===== src/rtl/moving_average_inverse_pkg.sv =====
// Shared widths, sample/sum types and saturation helper for the moving-average
// filter and its inverse, so both ends of a link agree on SUM_W.
package moving_average_inverse_pkg;

   localparam int DATA_W_DEF = 8;
   localparam int DEPTH_DEF  = 4;

   function automatic int sum_w(input int data_w, input int depth);
      return data_w + $clog2(depth);
   endfunction

   localparam int SUM_W_DEF = sum_w(DATA_W_DEF, DEPTH_DEF);

   typedef logic signed [DATA_W_DEF-1:0] sample_t;
   typedef logic signed [SUM_W_DEF-1:0]  sum_t;

   // Clamp a wide signed value into the signed range of a data_w-bit sample.
   function automatic logic signed [31:0] saturate(input logic signed [31:0] d,
                                                   input int data_w);
      logic signed [31:0] hi;
      logic signed [31:0] lo;
      hi = (32'sd1 <<< (data_w - 1)) - 32'sd1;
      lo = -(32'sd1 <<< (data_w - 1));
      if (d > hi)      return hi;
      else if (d < lo) return lo;
      else             return d;
   endfunction

endpackage


===== src/rtl/moving_average_history.sv =====
// DEPTH-deep shift register of reconstructed samples; tap is the oldest entry,
// i.e. x[n-DEPTH] at the time the next sample is computed.
module moving_average_history
   import moving_average_inverse_pkg::*;
#(
   parameter int DATA_W = DATA_W_DEF,
   parameter int DEPTH  = DEPTH_DEF
) (
   input  logic                     clk,
   input  logic                     rst_n,
   input  logic                     en,
   input  logic signed [DATA_W-1:0] din,
   output logic signed [DATA_W-1:0] tap
);

   logic signed [DATA_W-1:0] hist [DEPTH];

   always_ff @(posedge clk or negedge rst_n) begin
      if (!rst_n) begin
         for (int i = 0; i < DEPTH; i++) hist[i] <= '0;
      end else if (en) begin
         hist[0] <= din;
         for (int i = 1; i < DEPTH; i++) hist[i] <= hist[i-1];
      end
   end

   assign tap = hist[DEPTH-1];

endmodule


===== src/rtl/moving_average_inverse.sv =====
// Recovers samples from a moving-average window sum:
// x[n] = sat(s[n] - s[n-1] + x[n-DEPTH]), one cycle of latency.
module moving_average_inverse
   import moving_average_inverse_pkg::*;
#(
   parameter int DATA_W = DATA_W_DEF,
   parameter int DEPTH  = DEPTH_DEF,
   parameter int SUM_W  = sum_w(DATA_W, DEPTH)
) (
   input  logic                     system1000,
   input  logic                     system1000_rstn,
   input  logic                     in_valid,
   input  logic signed [SUM_W-1:0]  in_sum,
   input  logic                     clear_err,
   output logic                     out_valid,
   output logic signed [DATA_W-1:0] out_sample,
   output logic                     primed,
   output logic                     err
);

   // Handshake: no backpressure. A cycle with in_valid=1 consumes in_sum and
   // produces a one-cycle out_valid pulse on the next cycle; in_valid=0 cycles
   // leave all state untouched and out_sample holds.

   localparam int WIDE  = SUM_W + 2;
   localparam int CNT_W = $clog2(DEPTH + 1);

   logic signed [SUM_W-1:0]  s_prev;
   logic signed [DATA_W-1:0] tap;
   logic signed [WIDE-1:0]   d_wide;
   logic signed [31:0]       d32;
   logic signed [31:0]       sat32;
   logic signed [DATA_W-1:0] x;
   logic                     sat_hit;
   logic [CNT_W-1:0]         cnt;

   always_comb begin
      d_wide  = WIDE'(in_sum) - WIDE'(s_prev) + WIDE'(tap);
      d32     = 32'(d_wide);
      sat32   = saturate(d32, DATA_W);
      x       = sat32[DATA_W-1:0];
      sat_hit = (sat32 != d32);
   end

   // The saturated value is what goes into history, so later outputs track
   // what was actually emitted.
   moving_average_history #(
      .DATA_W (DATA_W),
      .DEPTH  (DEPTH)
   ) u_history (
      .clk   (system1000),
      .rst_n (system1000_rstn),
      .en    (in_valid),
      .din   (x),
      .tap   (tap)
   );

   always_ff @(posedge system1000 or negedge system1000_rstn) begin
      if (!system1000_rstn) begin
         s_prev     <= '0;
         out_valid  <= 1'b0;
         out_sample <= '0;
         cnt        <= '0;
         err        <= 1'b0;
      end else begin
         out_valid <= in_valid;
         if (in_valid) begin
            s_prev     <= in_sum;
            out_sample <= x;
            if (cnt != CNT_W'(DEPTH)) cnt <= cnt + CNT_W'(1);
         end
         // Set has priority over a simultaneous clear.
         if (in_valid && sat_hit) err <= 1'b1;
         else if (clear_err)      err <= 1'b0;
      end
   end

   assign primed = (cnt == CNT_W'(DEPTH));

endmodule

===== config.mk =====
export PLATFORM = ihp-sg13g2
export DESIGN_NAME = moving_average_inverse
export DESIGN_NICKNAME = d
export VERILOG_FILES = /design/src/rtl/moving_average_inverse_pkg.sv /design/src/rtl/moving_average_history.sv /design/src/rtl/moving_average_inverse.sv
export SDC_FILE = /design/constraint.sdc
export NUM_CORES = 1
export LEC_CHECK = 0
export ABC_AREA = 1
export CAP_MARGIN = 15
export CORE_MARGIN = 20
export CORE_UTILIZATION = 35
export DETAILED_ROUTE_END_ITERATION = 16
export DONT_BUFFER_PORTS = 1
export PLACE_DENSITY = 0.47
export SLEW_MARGIN = 20
export SYNTH_ARGS = -nofsm -noshare
export SYNTH_HDL_FRONTEND = slang
export SYNTH_SLANG_ARGS = --single-unit

===== constraint.sdc =====
create_clock -name system1000 -period 2.5 [get_ports system1000]
set_input_delay 0.25 -clock system1000 [delete_from_list [all_inputs] [get_ports system1000]]
set_output_delay 0.25 -clock system1000 [all_outputs]
set_load 0.01 [all_outputs]

==> results.py, run 1 <==
metrics = {
    "run_status": {
        "status": "complete, no violations",
    },
    "clocking": {
        "clk_latency_ns": 0.24,
        "clk_pin_slew_ns": 0.05,
        "ctsResizeCount": 0,
        "cts_setup_buffers": 0,
        "clock_sinks": 47,
        "cts_made_buffers": 9,
        "cts_tree": "done",
        "clock_path_buffers": 2,
        "cts_hold_buf": 0,
        "cts.htree.levels": 3,
        "cts_root_buffer": "buf_4",
    },
    "layout": {
        "nets": 295,
        "antennaDiodeCount": 0,
        "synthToLayoutAreaGrowth_pct": 0.195,
        "n_fill_cell": 800,
        "layout-drive-gt1-share_pct": 8.93,
        "seq_area_sq_um": 2300,
        "stdcell_area_sq_um": 4650,
        "multi_input_area_sq_um": 2100,
    },
    "synthesis": {
        "synth_seq_cells": 47,
        "avgSynthCellArea_sq_um": 16.2,
        "ys_top_cells_by_area": "dfrbpq_1, nand2_1, mux2_1, xnor2_1, nand3_1",
        "synth_nets": 300,
        "yosys.area.top_type_share_pct": 49.6,
        "syn_area_sq_um": 4640,
        "yosysWarnings": 1,
        "synthCells": 286,
        "synth_top_area_cell": "dfrbpq_1",
        "yosysUniqueCellTypes": 23,
        "yosysSeqAreaShare_pct": 49.6,
    },
    "critical_path": {
        "cp-start-kind": "register",
        "r2r_start": "s_prev[1]",
        "regToRegSetupSlack_ns": 0.50,
        "cp_max_fo": 6,
        "cp-endpoint": "out_sample[1]",
        "endpoint_kind": "register",
        "r2r-end": "out_sample[1]",
        "r2r_cells": 21,
        "crit_type": "register to register",
        "cp-startpoint": "s_prev[1]",
        "crit_arrival_ns": 2.11,
        "cp.required_ns": 2.61,
    },
    "sta": {
        "slew_viol_final": 0,
        "tns_ns": 0,
        "period_needed_ns": 2.00,
        "drv_fanout": 0,
        "hold_viol": 0,
        "setup-violations-final": 0,
        "fin_crit_sh_pct": 79.9,
        "fin_skew_ns": 0.00778,
        "tightest_slew_ns": 0.181,
        "rsz0062_at_grt": "false",
        "clock.fmax_mhz": 500,
        "slew_headroom_pct": 92.8,
    },
    "die": {
        "fp.dieH_microns": 155,
        "die-area_sq_um": 24100,
        "die_x_microns": 155,
        "start_util_pct": 36.9,
        "io_pins": 25,
        "num_tap_cells": 0,
        "rows": 29,
        "core-area_sq_um": 12600,
    },
    "grt": {
        "grt_pass1_wl_microns": 10500,
        "grt-ovfl-total": 0,
        "grt_antenna_before_repair": 0,
        "grtUsageTotal_pct": 3.99,
        "grt_max_degree": 63,
        "grt_pass1_vias": 1778,
    },
    "place": {
        "dpl_cell_area_sq_um": 4510,
        "numPortBuffers": 0,
        "routabilityCongestion": 0.477,
        "post-dp-hpwl_microns": 4470,
    },
    "pwr": {
        "p_per_area_nw_per_um2": 559,
        "peakVddDrop_v": 0.00524,
        "p_leak_uw": 0.516,
    },
    "drt": {
        "dr_wl_metal3_microns": 3220,
        "wl_metal2_microns": 3330,
        "postRouteAntennaNets": 0,
        "wl_metal4_microns": 4,
        "first_pass_iters": 4,
        "wl_per_cell_microns": 23.4,
        "drt_iter0_drc": 29,
        "totalWireLength_microns": 6550,
        "drc_errors": 0,
        "viasPerCell": 5.97,
        "routed.top_layer": "Metal4",
        "vias": 1672,
    },
    "worst_hold_path": {
        "hp-class": "input pin to register",
    },
    "flow_run": {
        "max_cap_viol_count": 0,
    },
}
==> kinds of logic after synthesis <==
group           share of synthesized area, %
mux                                     7.82
compound gates                          5.87
simple gates                            21.8
buf+inv                                 5.16
flops                                   49.6
xor+xnor                                9.70
==> layout make-up <==
type / instances / share of cell area, %
Inverter: 19 / 2.26
Clock buffer: 9 / 2.81
Clock inverter: 1 / 0.117
Sequential cell: 47 / 49.5
Multi-Input combinational cell: 203 / 45.1
Timing Repair Buffer: 1 / 0.156
==> report_power, final <==
part / switching, uW / internal (uW) / total [uW]
Combinational: 405 / 365 / 770
Clock: 168 / 134 / 302
Sequential: 140 / 1390 / 1530
==> worst max-delay path, stage by stage (launching register included) <==
cell and delay [ns]:
dfrbpq_1 0.22, xnor2_1 0.11, nand2_1 0.07, o21ai_1 0.07
xor2_1 0.13, o21ai_1 0.17, nand2_1 0.09, nand2_2 0.06
nand2_2 0.05, nand2_2 0.05, nand2_2 0.05, nand3_1 0.05
nand3_1 0.14, nand2_2 0.06, nand3_1 0.11, nand2_2 0.06
nand2_2 0.09, inv_2 0.06, nand2_2 0.07, nand2_2 0.05
nand2_2 0.09, nand3_1 0.06
==> metal layers <==
metal / global-route usage [%] / up-vias
Metal4: 0 / 0
Metal5: 0 / -
Metal2: 9.00 / 737
Metal1: - / 933
Metal3: 7.15 / 2
==> state kept, by name, summed over array words and instances (netlist names) <==
signal,count
s_prev,10
out_valid,1
u_history.hist,16
out_sample,8
u_history.tap,8
cnt,3
err,1
==> cells in the mapped netlist (all sizes together) <==
cell    number
mux2        20
nand2b       7
buf         17
xnor2       20
nor2        19
o21ai       16
or2          1
nand3       21
nor3         1
a21oi       12
a21o         1
xor2        11
inv         19
nor2b        5
nand2       67
dfrbpq      47
and2         2
==> how the worst min path moves through the flow <==
| stage | start | depth (start not counted) | endpoint |
|---|---|---|---|
| after floorplan | cnt[2] | 1 | cnt[2] |
| after global placement | cnt[2] | 1 | cnt[2] |
| after detailed placement | cnt[2] | 1 | cnt[2] |
| after CTS | in_valid | 0 | out_valid |
| after global routing | in_valid | 0 | out_valid |
| final | in_valid | 0 | out_valid |
==> metrics by stage <==
step | instances | utilization [%] | hold WS (ns) | power (uW) | worst slack (ns)
after global placement | 270 | 35.9 | 0.271 | 2330 | 0.458
final | 280 | 37.0 | 0.0576 | 2600 | 0.502
after global routing | 280 | 37.0 | 0.0720 | 2780 | 0.208
after detailed placement | 270 | 35.9 | 0.269 | 2320 | 0.461
after CTS | 280 | 37.0 | 0.0551 | 2640 | 0.472
after floorplan | 286 | - | 0.255 | 2200 | 0.682
==> layout by cell type, fill, tap and decap left out, types with 9 or more instances in the layout <==
| cell type | n |
|---|---|
| nand2_1 | 54 |
| dfrbpq_1 | 47 |
| nand3_1 | 21 |
| mux2_1 | 20 |
| xnor2_1 | 20 |
| nor2_1 | 19 |
| inv_1 | 19 |
| o21ai_1 | 16 |
| nand2_2 | 13 |
| a21oi_1 | 11 |
| xor2_1 | 11 |
| buf_4 | 9 |
Power figures use the tool's default switching activity.
==> run 2, diff against run 1 <==
--- a/config.mk
+++ b/config.mk
@@ -5,13 +5,13 @@
 export SDC_FILE = /design/constraint.sdc
 export NUM_CORES = 1
 export LEC_CHECK = 0
-export ABC_AREA = 1
+export ABC_AREA = 0
 export CAP_MARGIN = 15
 export CORE_MARGIN = 20
 export CORE_UTILIZATION = 35
 export DETAILED_ROUTE_END_ITERATION = 16
 export DONT_BUFFER_PORTS = 1
-export PLACE_DENSITY = 0.47
+export PLACE_DENSITY = 0.48
 export SLEW_MARGIN = 20
 export SYNTH_ARGS = -nofsm -noshare
 export SYNTH_HDL_FRONTEND = slang
==> constraint.sdc (replaced) <==
create_clock -name system1000 -period 1.7 [get_ports system1000]
set_input_delay 0.17 -clock system1000 [delete_from_list [all_inputs] [get_ports system1000]]
set_output_delay 0.17 -clock system1000 [all_outputs]
set_load 0.01 [all_outputs]
==> results.py, run 2 <==
metrics = {
    "synthesis": {
        "synth_commonest_cells": "dfrbpq_1, nand2_1, mux2_1, o21ai_1, nor2_1",
        "syn_area_sq_um": 6550,
        "synth-main-ff-cell": "dfrbpq_1",
        "yosysSeqAreaShare_pct": 35.1,
        "synth_top_area_cell": "dfrbpq_1",
        "yosysWarnings": 1,
        "ys_top_cells_by_area": "dfrbpq_1, mux2_1, xnor2_1, o21ai_1, nand2_1",
        "yosys.area.top_type_share_pct": 35.1,
        "synth.most_common_cell": "dfrbpq_1",
        "yosysUniqueCellTypes": 35,
        "synth_nets": 447,
        "synthCells": 433,
        "synth_seq_cells": 47,
        "avgSynthCellArea_sq_um": 15.1,
    },
    "clocking": {
        "cts_tree": "done",
        "cts_made_buffers": 9,
        "clock_path_buffers": 2,
        "clock_sinks": 47,
        "clk_pin_slew_ns": 0.05,
        "cts_root_buffer": "buf_4",
        "cts.htree.levels": 3,
        "clk_latency_ns": 0.23,
    },
    "place": {
        "placedCellCount": 496,
        "post-dp-hpwl_microns": 8960,
        "numPortBuffers": 0,
        "routabilityCongestion": 0.496,
        "dp_slack_ns": -0.445,
    },
    "grt": {
        "grt_pass1_wl_microns": 20200,
        "grtUsageTotal_pct": 5.53,
        "grt_max_degree": 62,
        "grt_antenna_before_repair": 0,
        "grt-ovfl-total": 0,
        "grt_pass1_vias": 3359,
    },
    "die": {
        "rows": 35,
        "die_x_microns": 177,
        "core-area_sq_um": 18000,
        "die-area_sq_um": 31300,
        "io_pins": 25,
        "fp.dieH_microns": 177,
        "num_tap_cells": 0,
        "start_util_pct": 36.3,
    },
    "layout": {
        "synthToLayoutAreaGrowth_pct": 10.5,
        "layout_common_cells": "buf_1, dfrbpq_1, nand2_1",
        "final_common_cell": "buf_1",
        "layout-drive-gt1-share_pct": 8.73,
        "nets": 536,
        "stdcell_count": 527,
        "antennaDiodeCount": 0,
        "largest_reg_flops": 16,
        "reg.largest.list": "u_history.hist: 16 flops, s_prev: 10 flops",
        "top_register": "u_history.hist",
        "n_fill_cell": 1151,
    },
    "drt": {
        "wl_metal2_microns": 6290,
        "vias": 3166,
        "dr_wl_metal3_microns": 5630,
        "wl_metal4_microns": 211,
        "viasPerCell": 6.01,
        "postRouteAntennaNets": 0,
        "totalWireLength_microns": 12100,
        "drt_iter0_drc": 159,
        "first_pass_iters": 4,
        "drc_errors": 0,
        "wl_per_cell_microns": 23.0,
    },
    "sta": {
        "fin_skew_ns": 0.00466,
        "slew_viol_final": 0,
        "setup-violations-final": 9,
        "rsz0062_at_grt": "true",
        "tightest_slew_ns": 0.286,
        "drv_fanout": 0,
        "period_needed_ns": 2.14,
        "fin_crit_sh_pct": 126,
        "finalWorstSetupSlack_ns": -0.444,
        "clock.fmax_mhz": 466,
        "hold_viol": 0,
        "slew_headroom_pct": 88.6,
    },
    "critical_path": {
        "crit_arrival_ns": 2.24,
        "r2r_cells": 15,
        "endpoint_kind": "register",
        "crit_cells": 15,
        "cp_common_cell": "a221oi_1",
        "crit_type": "register to register",
        "cpPeakStageDelay_ns": 0.21,
        "cp-start-kind": "register",
        "cp_max_fo": 8,
        "cp_num_buf_inv": 4,
        "worstPathCellList": "o21ai_1 > a21o_1 > a221oi_1 > buf_2 > o21ai_1 > buf_1 > a21o_1 > a21oi_1 > or4_1 > a221oi_1 > xor2_1 > buf_2 > buf_8 > nand3_1 > a221oi_1",
        "critical_path.top_delay_family": "compound AO/OA/AOI/OAI gates",
        "cp_slowest_cell": "dfrbpq_2",
        "cp.required_ns": 1.79,
    },
    "worst_hold_path": {
        "min_path_cells": 1,
        "hp-class": "input pin to register",
    },
    "pwr": {
        "p_leak_uw": 0.706,
        "peakVddDrop_v": 0.0136,
        "p_per_area_nw_per_um2": 762,
    },
    "run_status": {
        "status": "complete, but fails checks",
        "violations": "setup timing",
    },
    "flow_run": {
        "max_cap_viol_count": 0,
    },
}
[run 2: cell count changes after synthesis, moves of 10 or more]
| cell | previous run | this run |
|---|---|---|
| nor3_1 | 1 | 18 |
| nand2_2 | 13 | 0 |
| a21oi_1 | 11 | 21 |
| buf_1 | 14 | 24 |
| nor2_1 | 19 | 33 |
| a221oi_1 | 0 | 18 |
| buf_4 | 1 | 14 |
| nand2_1 | 54 | 39 |
| o21ai_1 | 16 | 34 |
| mux2_1 | 20 | 34 |
[run 2: worst register-to-register path: cells and delay by family (launching register included)]
kind / cells / stage delay, ns
DFF: 1 / 0.21
xor gates and xnor gates: 1 / 0.14
and+or+nand+nor: 2 / 0.26
AOI/OAI and AO/OA: 8 / 0.99
buffers and inverters: 4 / 0.42
[run 2: final timing paths]
| path | from | end | slack (ns) |
|---|---|---|---|
| min in group asynchronous | system1000_rstn | u_history.hist[17] | 0.04 |
| worst min-delay path | in_valid | u_history.tap[7] | 0.01 |
| worst max register to register | u_history.tap[0] | out_sample[2] | -0.44 |
| worst max-delay path | u_history.tap[0] | out_sample[2] | -0.44 |
| worst min register to register | cnt[2] | cnt[2] | 0.29 |
| max in group asynchronous | system1000_rstn | s_prev[4] | 1.63 |
[run 2: metal layers]
layer | part of all wire, % | GRT usage, % | vias to the layer above
Metal1 | - | - | 1725
Metal5 | 0 | 0 | -
Metal4 | 1.7 | 0 | 0
Metal3 | 46 | 9.25 | 47
Metal2 | 52 | 13.3 | 1394
[run 2: power by group]
group | total [uW] | switching (uW) | internal, uW
Sequential | 2290 | 231 | 2060
Clock | 513 | 276 | 237
Combinational | 2710 | 1320 | 1400
[run 2: cell families (layout without fill, tap and decap cells)]
logic type | after synthesis | in the layout | synth area share [%]
buffers and inverters | 60 | 154 | 9.69
DFF | 47 | 47 | 35.1
xor gates and xnor gates | 32 | 32 | 7.09
muxes | 36 | 36 | 10.3
AOI/OAI and AO/OA | 90 | 90 | 14.8
and+or+nand+nor | 168 | 168 | 23.0
[run 2: per-stage QoR]
stage          cell area (sq um)  TNS, ns  utilization [%]  total power (uW)  hold WS, ns
2_1_floorplan               6580    -3.05                -              4110        0.202
3_3_place_gp                6890    -3.09             38.2              4830        0.223
3_5_place_dp                6890    -3.59             38.2              4850        0.248
4_1_cts                     7160    -3.39             39.7              5460       0.0172
5_1_grt                     7240    -5.00             40.2              5950      0.00592
6_report                    7240    -3.53             40.2              5510       0.0125
[run 2: cell type report]
| type | instances | area, sq um | area share (%) |
|---|---|---|---|
| Timing Repair Buffer | 124 | 1010 | 14.0 |
| Multi-Input combinational cell | 326 | 3660 | 50.6 |
| Clock buffer | 15 | 174 | 2.41 |
| Sequential cell | 47 | 2310 | 31.8 |
| Inverter | 14 | 78.0 | 1.08 |
| Clock inverter | 1 | 5.44 | 0.0752 |
[run 2: repair_timing]
| item | CTS | global route |
|---|---|---|
| hold endpoints to repair | 1 | 0 |
| resized for setup | 4 | 7 |
| pin swaps | 9 | 20 |
| setup endpoints to repair | 9 | 9 |
| setup buffers | 8 | 7 |
| hold buffers | 1 | 0 |
| gates cloned | 0 | 0 |
